`config.mk`:
```
export PLATFORM = asap7
export DESIGN_NAME = input_conditioner_flat
export DESIGN_NICKNAME = d
export VERILOG_FILES = /design/src/rtl/input_conditioner_if.sv /design/src/rtl/input_conditioner.sv /design/src/flat_wrapper.sv
export SDC_FILE = /design/constraint.sdc
export NUM_CORES = 1
export LEC_CHECK = 0
export CORE_MARGIN = 1
export CORE_UTILIZATION = 45
export CORNER = TC
export CTS_CLUSTER_DIAMETER = 15
export DETAILED_ROUTE_END_ITERATION = 10
export DONT_BUFFER_PORTS = 1
export PLACE_DENSITY = 0.59
export SETUP_SLACK_MARGIN = 15.0
export SYNTH_ARGS = -nofsm -noshare
export SYNTH_HDL_FRONTEND = slang
export SYNTH_SLANG_ARGS = --single-unit
```
`constraint.sdc`:
```
# times in ps, capacitances in fF
create_clock -name clk -period 490 [get_ports clk]
set_input_delay 24.5 -clock clk [delete_from_list [all_inputs] [get_ports clk]]
set_output_delay 24.5 -clock clk [all_outputs]
set_load 2 [all_outputs]
```
`src/rtl/input_conditioner_if.sv`:
```
// Pad-side inputs and debounced outputs of the switch/button front end.
interface input_conditioner_if #(
  parameter int SW_WIDTH = 16
);
  logic [SW_WIDTH-1:0] sw_raw;
  logic                btn_raw;
  logic                confirm_clr;
  logic [SW_WIDTH-1:0] switch_stable;
  logic                btn_level;
  logic                confirmation;
  logic                press_pulse;

  modport master (
    output sw_raw, btn_raw, confirm_clr,
    input  switch_stable, btn_level, confirmation, press_pulse
  );

  modport slave (
    input  sw_raw, btn_raw, confirm_clr,
    output switch_stable, btn_level, confirmation, press_pulse
  );
endinterface

```
`src/rtl/input_conditioner.sv`:
```
// Synchronise and debounce switch/button pads and keep a sticky confirmation flag.
// Latency SYNC_STAGES+DEBOUNCE_CYCLES clocks from pad to output; free-running, no backpressure.
module input_conditioner #(
  parameter int SW_WIDTH        = 16,
  parameter int SYNC_STAGES     = 2,
  parameter int DEBOUNCE_CYCLES = 100000
) (
  input  logic                 clk,
  input  logic                 rst,
  input_conditioner_if.slave   bus
);
  localparam int            CW   = $clog2(DEBOUNCE_CYCLES + 1);
  localparam logic [CW-1:0] LAST = CW'(DEBOUNCE_CYCLES - 1);

  typedef enum logic [1:0] {RELEASED, PRESS_WAIT, PRESSED, RELEASE_WAIT} btn_state_t;

  logic [SW_WIDTH:0]   sync_q [SYNC_STAGES];
  logic [SW_WIDTH-1:0] sw_sync, sw_prev_q, stable_q, stable_d;
  logic                btn_sync;
  logic [CW-1:0]       sw_cnt_q, sw_cnt_d, sw_cnt_nxt;
  logic [CW-1:0]       btn_cnt_q, btn_cnt_d, btn_cnt_inc;
  btn_state_t          state_q, state_d;
  logic                level_q, level_d, pulse_q, pulse_d, confirm_q, confirm_d;

  // Button rides in the MSB of the shared synchroniser chain.
  assign sw_sync     = sync_q[SYNC_STAGES-1][SW_WIDTH-1:0];
  assign btn_sync    = sync_q[SYNC_STAGES-1][SW_WIDTH];
  assign btn_cnt_inc = btn_cnt_q + 1'b1;

  always_ff @(posedge clk) begin
    if (rst) begin
      for (int i = 0; i < SYNC_STAGES; i++) sync_q[i] <= '0;
    end else begin
      sync_q[0] <= {bus.btn_raw, bus.sw_raw};
      for (int i = 1; i < SYNC_STAGES; i++) sync_q[i] <= sync_q[i-1];
    end
  end

  // The cycle on which a new value first shows up counts as debounce cycle zero.
  always_comb begin
    stable_d   = stable_q;
    sw_cnt_d   = '0;
    sw_cnt_nxt = '0;
    if (sw_sync != stable_q) begin
      sw_cnt_nxt = (sw_sync != sw_prev_q) ? '0 : sw_cnt_q + 1'b1;
      if (sw_cnt_nxt >= LAST) begin
        stable_d = sw_sync;
      end else begin
        sw_cnt_d = sw_cnt_nxt;
      end
    end
  end

  always_comb begin
    state_d   = state_q;
    btn_cnt_d = btn_cnt_q;
    level_d   = level_q;
    pulse_d   = 1'b0;
    case (state_q)
      RELEASED: begin
        if (btn_sync) begin
          state_d   = PRESS_WAIT;
          btn_cnt_d = '0;
        end
      end
      PRESS_WAIT: begin
        if (!btn_sync) begin
          state_d = RELEASED;
        end else if (btn_cnt_inc >= LAST) begin
          state_d   = PRESSED;
          level_d   = 1'b1;
          pulse_d   = 1'b1;
          btn_cnt_d = '0;
        end else begin
          btn_cnt_d = btn_cnt_inc;
        end
      end
      PRESSED: begin
        if (!btn_sync) begin
          state_d   = RELEASE_WAIT;
          btn_cnt_d = '0;
        end
      end
      RELEASE_WAIT: begin
        if (btn_sync) begin
          state_d = PRESSED;
        end else if (btn_cnt_inc >= LAST) begin
          state_d   = RELEASED;
          level_d   = 1'b0;
          btn_cnt_d = '0;
        end else begin
          btn_cnt_d = btn_cnt_inc;
        end
      end
      default: state_d = RELEASED;
    endcase
    // A press arriving with a clear must not be lost, so set dominates.
    confirm_d = pulse_d | (confirm_q & ~bus.confirm_clr);
  end

  always_ff @(posedge clk) begin
    if (rst) begin
      sw_prev_q <= '0;
      stable_q  <= '0;
      sw_cnt_q  <= '0;
      btn_cnt_q <= '0;
      state_q   <= RELEASED;
      level_q   <= 1'b0;
      pulse_q   <= 1'b0;
      confirm_q <= 1'b0;
    end else begin
      sw_prev_q <= sw_sync;
      stable_q  <= stable_d;
      sw_cnt_q  <= sw_cnt_d;
      btn_cnt_q <= btn_cnt_d;
      state_q   <= state_d;
      level_q   <= level_d;
      pulse_q   <= pulse_d;
      confirm_q <= confirm_d;
    end
  end

  assign bus.switch_stable = stable_q;
  assign bus.btn_level     = level_q;
  assign bus.confirmation  = confirm_q;
  assign bus.press_pulse   = pulse_q;
endmodule

```
`src/flat_wrapper.sv`:
```
// flat-port wrapper written by rule: the top's interface ports become plain ports
module input_conditioner_flat 
#(
  parameter int SW_WIDTH        = 16,
  parameter int SYNC_STAGES     = 2,
  parameter int DEBOUNCE_CYCLES = 100000
)
  (clk, rst, bus_sw_raw, bus_btn_raw, bus_confirm_clr, bus_switch_stable, bus_btn_level, bus_confirmation, bus_press_pulse);
  input_conditioner_if #(.SW_WIDTH(SW_WIDTH)) bus_i ();
  input  logic clk;
  input  logic rst;
  input wire logic [$bits(bus_i.sw_raw)-1:0] bus_sw_raw;
  input wire logic [$bits(bus_i.btn_raw)-1:0] bus_btn_raw;
  input wire logic [$bits(bus_i.confirm_clr)-1:0] bus_confirm_clr;
  output wire logic [$bits(bus_i.switch_stable)-1:0] bus_switch_stable;
  output wire logic [$bits(bus_i.btn_level)-1:0] bus_btn_level;
  output wire logic [$bits(bus_i.confirmation)-1:0] bus_confirmation;
  output wire logic [$bits(bus_i.press_pulse)-1:0] bus_press_pulse;
  assign bus_i.sw_raw = bus_sw_raw;
  assign bus_i.btn_raw = bus_btn_raw;
  assign bus_i.confirm_clr = bus_confirm_clr;
  assign bus_switch_stable = bus_i.switch_stable;
  assign bus_btn_level = bus_i.btn_level;
  assign bus_confirmation = bus_i.confirmation;
  assign bus_press_pulse = bus_i.press_pulse;
  input_conditioner #(.SW_WIDTH(SW_WIDTH), .SYNC_STAGES(SYNC_STAGES), .DEBOUNCE_CYCLES(DEBOUNCE_CYCLES)) u_core (.clk(clk), .rst(rst), .bus(bus_i));
endmodule
```
==> results of run 1 <==
==> cells by family after synthesis <==
group,count (synthesis),share of synthesized area [%]
AND/OR/NAND/NOR,180,25.2
flip-flops,105,46.1
AO/OA/AOI/OAI,78,12.9
buffers and inverters,78,6.39
XOR/XNOR,39,9.42
==> report_power, final <==
part	switching, W	internal [W]	total, W	leakage, nW
registers	0.00000460	0.000257	0.000261	23.3
clock network	0.000103	0.0000467	0.000149	2.39
logic	0.0000142	0.0000207	0.0000350	40.4
total	0.000122	0.000324	0.000446	66.0
==> metrics by stage <==
| step | hold slack, ps | instance area, um^2 |
|---|---|---|
| final | 16.3 | 75.4 |
| after global routing | 11.6 | 75.4 |
| after detailed placement | 24.5 | 67.7 |
| after CTS | 0.0440 | 74.9 |
| after global placement | 23.5 | 67.7 |
| after floorplan | 30.5 | 66.4 |
==> synth_stat cells (all sizes together), types with 15 or more instances <==
library cell | instances | share of area, %
AO21 | 21 | 2.8
AOI21 | 17 | 3.0
NOR2 | 41 | 5.4
XOR2 | 20 | 4.8
XNOR2 | 19 | 4.6
AND2 | 26 | 3.4
AND3 | 40 | 5.3
OA21 | 19 | 2.9
OR3 | 15 | 2.0
OR4 | 15 | 2.3
BUF | 21 | 2.6
DFFHQN | 105 | 46
INV | 57 | 3.8
==> area by class of cell <==
| cell class | count | area (um^2) | area share, % |
|---|---|---|---|
| Multi-Input combinational cell | 297 | 31.5 | 41.8 |
| Inverter | 57 | 2.49 | 3.31 |
| Clock buffer | 9 | 0.919 | 1.22 |
| Tap cell | 88 | 2.57 | 3.40 |
| Timing Repair Buffer | 77 | 5.79 | 7.68 |
| Clock inverter | 7 | 1.52 | 2.01 |
| Sequential cell | 105 | 30.6 | 40.6 |
==> timing repair <==
action,in CTS,in global routing
gates resized for setup,0,0
hold endpoints to repair,56,7
hold buffers,66,7
setup buffers,0,0
==> state kept, by name, summed over array words and instances, names as in the netlist <==
register                  count
u_core.bus.confirmation       1
u_core.bus.press_pulse        1
u_core.sw_prev_q             16
u_core.state_q                2
u_core.sync_q                34
u_core.sw_cnt_q              17
u_core.bus.switch_stable     16
u_core.btn_cnt_q             17
u_core.bus.btn_level          1
==> worst max-delay path, cell delays in order, from the launching register on <==
cell and delay [ps]:
DFFHQNx1 72, OR5x1 70, OR4x1 58, OR4x1 52, XOR2x2 43, AND4x1 34
BUFx6f 32, AND3x1 31, OA21x2 22
==> worst max path at each step <==
stage | to | slack [ps] | depth (start not counted) | start
final | u_core.bus.switch_stable[3] | 53 | 8 | u_core.sw_cnt_q[1]
after global routing | u_core.bus.switch_stable[15] | 39 | 8 | u_core.sw_cnt_q[1]
after CTS | u_core.bus.confirmation | 56 | 8 | u_core.btn_cnt_q[1]
after detailed placement | u_core.bus.switch_stable[10] | 59 | 8 | u_core.sw_cnt_q[1]
after global placement | u_core.bus.switch_stable[5] | 65 | 8 | u_core.sw_cnt_q[1]
after floorplan | u_core.bus.switch_stable[11] | 71 | 8 | u_core.sw_cnt_q[1]
==> layer usage <==
metal | up-vias | share of wire, %
M1 | 1718 | -
M2 | 2063 | 44
M3 | 155 | 45
M4 | 24 | 7.8
M5 | 0 | 2.8
M6 | 0 | 0
M7 | - | 0
==> summary.md, run 1 <==
| Metric | Value |
|---|---|
| Status | completed |
| Reg2Reg Setup Slack | 53 ps |
| Clock root buffer | BUFx4 |
| Core Area | 144 um^2 |
| Final worst slack | 52.7 ps |
| RSZ-0062 raised after global routing | no |
| Register bit count reported by yosys | roughly 110 |
| Hold-critical path endpoint | u_core.bus.switch_stable[1] |
| Vias in the first global route | 3784 |
| Residual DRC count | 0 |
| CP Class | reg -> reg |
| GRT M2 Usage | 14.9% |
| Total gr overflow | 0 |
| Gr usage total | around 6.5% |
| Hold Path Origin | rst |
| Startpoint Class | register |
| Clock Latency Late Sink | about 70 ps |
| TritonCTS clock tree | built |
| Clock sink total | 105 |
| Maxcap violations | 0 |
| GR Layer Usage M4 | 2.74% |
| Rel. slew slack | between 30% and 40% |
| Reg-to-reg startpoint | u_core.sw_cnt_q[1] |
| DIE AREA | 200 um^2 |
| Wire length on M2 | 442 um |
| Row count | between 40 and 50 |
| Height of the die | 14.1 um |
| Fin cells | 640 |
| Largest net degree at the start of global routing | 39 |
| Clk_skew | between 6 and 7 ps |
| Slew @ Worst Pin | 218 ps |
| Place WS | 59.2 ps |
| Placed cell count | roughly 550 |
| Critical path capture point type | register |
| Area Overhead vs Synth | 13.6% |
| Distinct cells, synth | 32 |
| Die width | 14.1 um |
| Final worst path period need | ~440 ps |
| CTS Buf Count | 9 |
| Final ANT Viol Nets | 0 |
| Highest clock rate | between 2000 and 2500 MHz |
| TritonRoute pass-1 iters | 4 |
| DR iter-0 viols | 92 |
| Placer's final routability congestion estimate | 0.516 |
| Most frequent cells in the layout | DFFHQNx1 (105), BUFx2 (73), INVx1 (57) |
| Pwr Density | between 5000 and 6000 nW/um^2 |
| Diodes inserted | 0 |
| Avg Inst Size Synth | ~0.14 um^2 |
| Synthesized area | ~66 um^2 |
| CP max FO | 32 |
| Post-synthesis sequential area ratio | ~46% |
| Fillers | 693 |
| Top Ports | 39 |
| # H-tree levels | 3 |
| Global-route wire length before repair | 1660 um |
| Reg2reg path depth | 8 |
| M3 Usage GRT | 12.2% |
| Fraction of layout cells with a size suffix above 1 | 35.3% |
| Worst hold path class | in -> reg |
| M4 wire len | 78 um |
| Post-synth top flop | DFFHQNx1 |
| Reg clk slew, reported paths | 34 ps |
| Port bufs | 0 |
| Hold Path Cell Cnt | 2 |
| Most Crowded Layer GR | M2 |
| DP HPWL | 661 um |
| Max Transition Viols Final | 0 |
| Setup TNS | 0 ps |
| CP arrival | 494 ps |
| Mapped Nets | 500 |
| Maximum VDD drop | 1800 uV |
| Final nets | 567 |
| Leak pwr | around 66 nW |
| Tot Pwr | 0.000446 W |
| Yosys warning count | 1 |
| Final core occ | 52.5% |
| Final setup violation count | 0 |
| Routed via count | ~4k |
| Via/cell ratio | 6.19 |
| Routed length on M3 | ~450 um |
| Fraction of registers with async set/reset | 0% |
| Clk buf depth | 2 |
| Wire per inst | 1.56 um |
| Req. time, crit path | 547 ps |
| Most common cell after layout, fill and taps aside | DFFHQNx1 |
| Fin. Hold Viols | 0 |
| Routed wire length | 996 um |
| Final Cycle Share | 89.2% |
| Starting Density | 46.2% |
| FF-to-FF End | u_core.bus.switch_stable[3] |
| Synth Instances | 480 |
No activity file was read; power rests on OpenSTA's default activity.
==> inputs of run 2 (changes only) <==
- CTS_CLUSTER_DIAMETER: 15 -> 10
- GPL_TIMING_DRIVEN: not set -> 0
==> summary.md, run 2 (synthesis results as in run 1) <==
| Metric | Value |
|---|---|
| Status | completed |
| Req. time, crit path | 547 ps (about the same) |
| Largest register FFs | 34 (unchanged) |
| Final nets | 583 (+2.8%) |
| DP HPWL | 744 um (+13%) |
| Starting Density | 46.2% (unchanged) |
| Via/cell ratio | 6.21 (+0.44%) |
| Routed wire length | 1070 um (+7.4%) |
| CTS Buf Count | 9 (unchanged) |
| Biggest regs | u_core.sync_q (34), u_core.btn_cnt_q (17), u_core.sw_cnt_q (17) |
| Fin cells | 656 (+2.5%) |
| Place WS | 43.9 ps (-15.3 ps) |
| Top Ports | 39 (unchanged) |
| Maximum VDD drop | 2060 uV (+14%) |
| Clock root buffer | BUFx4 |
| CP arrival | 504 ps (+10 ps) |
| Clock Latency Late Sink | 69 ps (about the same) |
| Rel. slew slack | 80.0% (+48 points) |
| Row count | 44 (unchanged) |
| Global-route wire length before repair | 1770 um (+6.2%) |
| Final worst path period need | 447 ps (+10.1 ps) |
| Total gr overflow | 0 (unchanged) |
| # H-tree levels | 3 (unchanged) |
| Die width | 14.1 um (unchanged) |
| Fin. Hold Viols | 0 (unchanged) |
| Placed cell count | 568 (+3.1%) |
| Routed via count | 4077 (+3.0%) |
| Area Overhead vs Synth | 15.4% |
| Slew @ Worst Pin | 64.2 ps (-154 ps) |
| Leak pwr | 67.8 nW (+2.7%) |
| DIE AREA | 200 um^2 (unchanged) |
| Worst hold path class | in -> reg |
| Final Cycle Share | 91.3% (+2.1 points) |
| Height of the die | 14.1 um (unchanged) |
| Core Area | 144 um^2 (unchanged) |
| Gr usage total | 7.01% (+0.49 points) |
| Final ANT Viol Nets | 0 (unchanged) |
| Pwr Density | 5790 nW/um^2 (-2.0%) |
| Final core occ | 53.3% (+0.80 points) |
| Reg2Reg Setup Slack | 43 ps (-10 ps) |
| Clk_skew | 5.95 ps (-0.584 ps) |
| Max Transition Viols Final | 0 (unchanged) |
| Highest clock rate | 2240 MHz (-2.3%) |
| Most frequent cells in the layout | DFFHQNx1 (105), BUFx2 (88), INVx1 (57) |
| CP Class | reg -> reg |
| Placer's final routability congestion estimate | 0.520 (+0.77%) |
| Final setup violation count | 0 (unchanged) |
| Reg clk slew, reported paths | 34 ps (about the same) |
| Critical path capture point type | register |
| Residual DRC count | 0 (unchanged) |
| CP max FO | 10 (-69%) |
| Post-cts sizing count | 0 (unchanged) |
| RSZ-0062 raised after global routing | no |
| DR iter-0 viols | 101 (+9.8%) |
| Setup TNS | 0 ps (unchanged) |
| Wire per inst | 1.63 um (+4.8%) |
| Final worst slack | 42.6 ps (-10.1 ps) |
| Vias in the first global route | 3884 (+2.6%) |
| Clk buf depth | 2 (unchanged) |
| Port bufs | 0 (unchanged) |
| Fraction of layout cells with a size suffix above 1 | 37.1% (+1.8 points) |
| Maxcap violations | 0 (unchanged) |
| TritonCTS clock tree | built |
| Clock sink total | 105 (unchanged) |
| Most flops, register | u_core.sync_q |
| TritonRoute pass-1 iters | 2 (-2) |
| Diodes inserted | 0 (unchanged) |
| Most common cell after layout, fill and taps aside | DFFHQNx1 |
| Largest net degree at the start of global routing | 21 (-46%) |
| Startpoint Class | register |
run 2: per-stage QoR:
| step | instance area (um^2) | hold WS [ps] | power [W] |
|---|---|---|---|
| final | 76.6 | 4.79 | 0.000443 |
| after global routing | 76.6 | 0.718 | 0.000456 |
| after CTS | 76.1 | 0.164 | 0.000445 |
| after detailed placement | 68.9 | 30.7 | 0.000299 |
| after global placement | 68.9 | 30.7 | 0.000299 |
| after floorplan | 66.4 | 30.5 | 0.000296 |
run 2: worst paths after layout:
| check | from | endpoint | depth (start not counted) |
|---|---|---|---|
| setup / recovery | u_core.sw_cnt_q[1] | u_core.bus.switch_stable[12] | 8 |
| hold / removal | rst | u_core.sw_prev_q[11] | 3 |
| setup reg to reg | u_core.sw_cnt_q[1] | u_core.bus.switch_stable[12] | 8 |
| hold reg to reg | u_core.sync_q[0][14] | u_core.sync_q[0][31] | 1 |
run 2: repair_timing:
item / CTS / global route
endpoints found under the hold margin: 27 / 6
hold buffers: 66 / 6
setup buffers: 0 / 0
run 2: layer usage:
metal	part of all wire, %	wire length, um	GRT usage, %	vias to the layer above
M1	-	-	-	1750
M2	45	485	16.4	2192
M3	46	494	13.1	113
M4	6.4	68	3.04	22
M5	2.0	21	1.85	0
M6	0	0	0	0
M7	0	0	0	-
run 2: where the power goes:
group | leakage, nW | internal (W) | switching, W | total (W)
clock network | 2.29 | 0.0000480 | 0.0000976 | 0.000146
logic | 42.2 | 0.0000215 | 0.0000149 | 0.0000364
registers | 23.3 | 0.000257 | 0.00000465 | 0.000261
run 2: final cells by class:
class	instances	area [um^2]
plain buffers	21	1.75
clock buffers	10	1.04
clock inverters	6	1.34
fillers	740	67.1
inverters	57	2.49
multi-input cells	297	31.5
flip-flops and latches	105	30.6
well taps	88	2.57
repair buffers	72	5.25
run 2: worst max-delay path, stage by stage (launching register included):
cell and delay (ps):
DFFHQNx1 72, OR5x1 69, OR4x1 58, OR4x1 53, XOR2x2 44, AND4x1 43
BUFx2 43, AND3x1 30, OA21x2 21
==> inputs of run 3 (changes only) <==
- ABC_AREA: not set -> 1
- CTS_CLUSTER_DIAMETER: 10 -> not set
- PLACE_DENSITY: 0.59 -> not set
==> summary.md, run 3 <==
| Metric | Value |
|---|---|
| Placed cell count | 657 (+16%) |
| Most common cell after layout, fill and taps aside | DFFHQNx1 |
| Highest clock rate | 2460 MHz (+10%) |
| Startpoint Class | register |
| Synth Instances | 561 (+17%) |
| Clk network pwr share | 31.2% (-1.6 points) |
| GRT M2 Usage | 14.1% (-2.3 points) |
| Wire per inst | 1.54 um (-5.4%) |
| TritonRoute pass-1 iters | 2 (unchanged) |
| CP Class | reg -> reg |
| RSZ-0062 raised after global routing | no |
| Placer's final routability congestion estimate | 0.535 (+2.9%) |
| Req. time, crit path | 542 ps (-5 ps) |
| Yosys warning count | 1 (unchanged) |
| Area Overhead vs Synth | 11.6% |
| DIE AREA | 227 um^2 (+13%) |
| Most flops, register | u_core.sync_q |
| Total gr overflow | 0 (unchanged) |
| Avg Inst Size Synth | 0.137 um^2 (-1.2%) |
| Switch share | 26.5% (+0.11 points) |
| Place WS | 89.0 ps (+45.0 ps) |
| Routed wire length | 1130 um (+5.4%) |
| DP HPWL | 833 um (+12%) |
| Largest register FFs | 34 (unchanged) |
| Setup TNS | 0 ps (unchanged) |
| Most frequent cells in the layout | DFFHQNx1 (105), INVx1 (83), NOR2x1 (72) |
| Sequential cell area | 30.6 um^2 (unchanged) |
| Gr usage total | 6.54% (-0.47 points) |
| CP arrival | 458 ps (-46 ps) |
| Core Area | 169 um^2 (+17%) |
| Final worst path period need | 406 ps (-41.6 ps) |
| Post-cts sizing count | 0 (unchanged) |
| Max Transition Viols Final | 0 (unchanged) |
| M3 Usage GRT | 13.5% (+0.44 points) |
| DR iter-0 viols | 106 (+5.0%) |
| Final ANT Viol Nets | 0 (unchanged) |
| Maximum VDD drop | 1490 uV (-28%) |
| P_int | 0.000318 W (-2.6%) |
| Row count | 48 (+9.1%) |
| Starting Density | 45.5% (-0.73 points) |
| Clock root buffer | BUFx4 |
| # H-tree levels | 3 (unchanged) |
| Slew @ Worst Pin | 114 ps (+49.6 ps) |
| Biggest regs | u_core.sync_q (34), u_core.btn_cnt_q (17), u_core.sw_cnt_q (17) |
| Residual DRC count | 0 (unchanged) |
| Vias in the first global route | 4294 (+11%) |
| Post-synth top flop | DFFHQNx1 |
| Top Ports | 39 (unchanged) |
| Area of the multi-input gates | 40.5 um^2 (+28%) |
| Fraction of layout cells with a size suffix above 1 | 35.4% (-1.7 points) |
| Post-synth top cells | DFFHQNx1 (105), INVx1 (83), NOR2x1 (72) |
| Clock sink total | 105 (unchanged) |
| Worst hold path class | in -> reg |
| Clk buf depth | 2 (unchanged) |
| Post-synth top area share | 39.9% (-6.2 points) |
| Slowest CP cell | DFFHQNx1 |
| Final worst slack | 84.3 ps (+41.6 ps) |
| Register bit count reported by yosys | 105 (unchanged) |
| Mapped Nets | 581 (+16%) |
| Port bufs | 0 (unchanged) |
| Fillers | 854 (+15%) |
| Height of the die | 15.1 um (+6.4%) |
| Routed via count | 4232 (+3.8%) |
| Post-CTS setup repair buffer count | 0 (unchanged) |
| Synthesized area | 76.7 um^2 (+16%) |
| Critical path capture point type | register |
| Sequential power share | 60.0% (+1.0 points) |
| Final Cycle Share | 82.8% (-8.5 points) |
| Maxcap violations | 0 (unchanged) |
| Combinational share of power | 8.7% (+0.5 points) |
| Leak pwr | 73.6 nW (+8.7%) |
| Final nets | 651 (+12%) |
| Clock Latency Late Sink | 70 ps (about the same) |
| Crit-path most repeated cell | NOR2x2 |
| CTS Buf Count | 9 (unchanged) |
| Worst-path cell chain | NOR2x2, AND2x4, NAND2x2, NOR2x2, XOR2x2, NAND2x2, NOR2x2, NAND3x2, INVx2, NOR2x2, BUFx12f, NAND3x1, AOI21x1 |
| Via/cell ratio | 5.79 (-6.8%) |
| Status | completed |
| Fin. Hold Viols | 0 (unchanged) |
| Post-synthesis sequential area ratio | 39.9% (-6.2 points) |
| CP peak stage delay | 76 ps (+4 ps) |
| Final setup violation count | 0 (unchanged) |
| Area leader, netlist | DFFHQNx1 |
| GR Layer Usage M4 | 1.88% (-1.2 points) |
| Clk_skew | 7.46 ps (+1.51 ps) |
| Distinct cells, synth | 28 (-13%) |
| Pwr Density | 5050 nW/um^2 (-13%) |
| CP max FO | 10 (unchanged) |
| Global-route wire length before repair | 1920 um (+8.7%) |
| TritonCTS clock tree | built |
| Largest net degree at the start of global routing | 19 (-9.5%) |
| Most frequent cell after synthesis | DFFHQNx1 |
| Fraction of registers with async set/reset | 0% (unchanged) |
| Most Crowded Layer GR | M2 |
| Die width | 15.1 um (+6.4%) |
| Diodes inserted | 0 (unchanged) |
| Reg clk slew, reported paths | 35 ps (about the same) |
| Fin cells | 731 (+11%) |
| Sw Pwr | 0.000115 W (-2.1%) |
| Area contributors post-synth | DFFHQNx1 (40%), NOR2x1 (8.2%), NAND2x1 (5.9%) |
| Rel. slew slack | 64.5% (-15 points) |
[run 3: cell types whose count changed after synthesis, moves of 16 or more]
cell / before / now
AND2x2: 26 / 42
OAI21x1: 4 / 23
NAND3x1: 3 / 22
AND3x1: 39 / 6
AO21x1: 21 / 4
NOR2x2: 0 / 21
NOR2x1: 41 / 72
INVx1: 57 / 83
NAND2x1: 11 / 52
OA21x2: 19 / 2
[run 3: cell families after synthesis]
| group | share of synthesized area (%) |
|---|---|
| compound gates | 8.33 |
| simple gates | 33.4 |
| buf+inv | 7.28 |
| xor+xnor | 11.1 |
| flops | 39.9 |
[run 3: worst max-delay path, delay by kind of cell, from the launching register on]
kind,cells,cell delay (ps)
AOI/OAI and AO/OA,1,14
xor gates and xnor gates,1,35
buffers and inverters,2,46
DFF,1,76
and+or+nand+nor,9,210
[run 3: layout make-up]
type	count	area share [%]
Tap cell	96	3.27
Inverter	87	4.52
Clock inverter	5	0.937
Timing Repair Buffer	59	5.03
Multi-Input combinational cell	353	47.3
Clock buffer	10	1.16
Sequential cell	105	35.8
Buffer	16	2.01
[run 3: stage by stage]
| step | hold WS, ps | area (um^2) | power (W) | utilization [%] |
|---|---|---|---|---|
| after floorplan | 31.5 | 76.7 | 0.000298 | - |
| after global placement | 31.6 | 79.5 | 0.000301 | 47.1 |
| after detailed placement | 31.7 | 79.5 | 0.000301 | 47.1 |
| after CTS | 0.686 | 85.3 | 0.000436 | 50.6 |
| after global routing | 0.205 | 85.6 | 0.000445 | 50.7 |
| final | 3.56 | 85.6 | 0.000432 | 50.7 |
[run 3: per-layer routing]
metal | routed length [um] | vias to the layer above
M1 | - | 1832
M2 | 471 | 2266
M3 | 562 | 102
M4 | 58 | 32
M5 | 35 | 0
M6 | 0 | 0
M7 | 0 | -
[run 3: power by group through the flow]
stage / sequential [W] / combinational (W) / clock (W)
after CTS: 0.000260 / 0.0000374 / 0.000139
after detailed placement: 0.000271 / 0.0000302 / 0
final: 0.000260 / 0.0000377 / 0.000135
after global placement: 0.000271 / 0.0000300 / 0
after global routing: 0.000260 / 0.0000396 / 0.000146
after floorplan: 0.000270 / 0.0000273 / 0
[run 3: repair_timing]
| action | 4_1_cts | 5_1_grt |
|---|---|---|
| hold buffers | 56 | 3 |
| hold endpoints to repair | 26 | 3 |
| endpoints found under the setup margin | 0 | 0 |
[run 3: path summary, 6_finish.rpt]
path | cells after the start | startpoint | slack [ps] | end
max | 13 | u_core.btn_cnt_q[0] | 84 | u_core.btn_cnt_q[10]
min | 4 | bus_sw_raw[3] | 4 | u_core.sync_q[0][3]
max reg2reg | 13 | u_core.btn_cnt_q[0] | 84 | u_core.btn_cnt_q[10]
min reg2reg | 1 | u_core.sync_q[0][11] | 47 | u_core.sync_q[0][28]
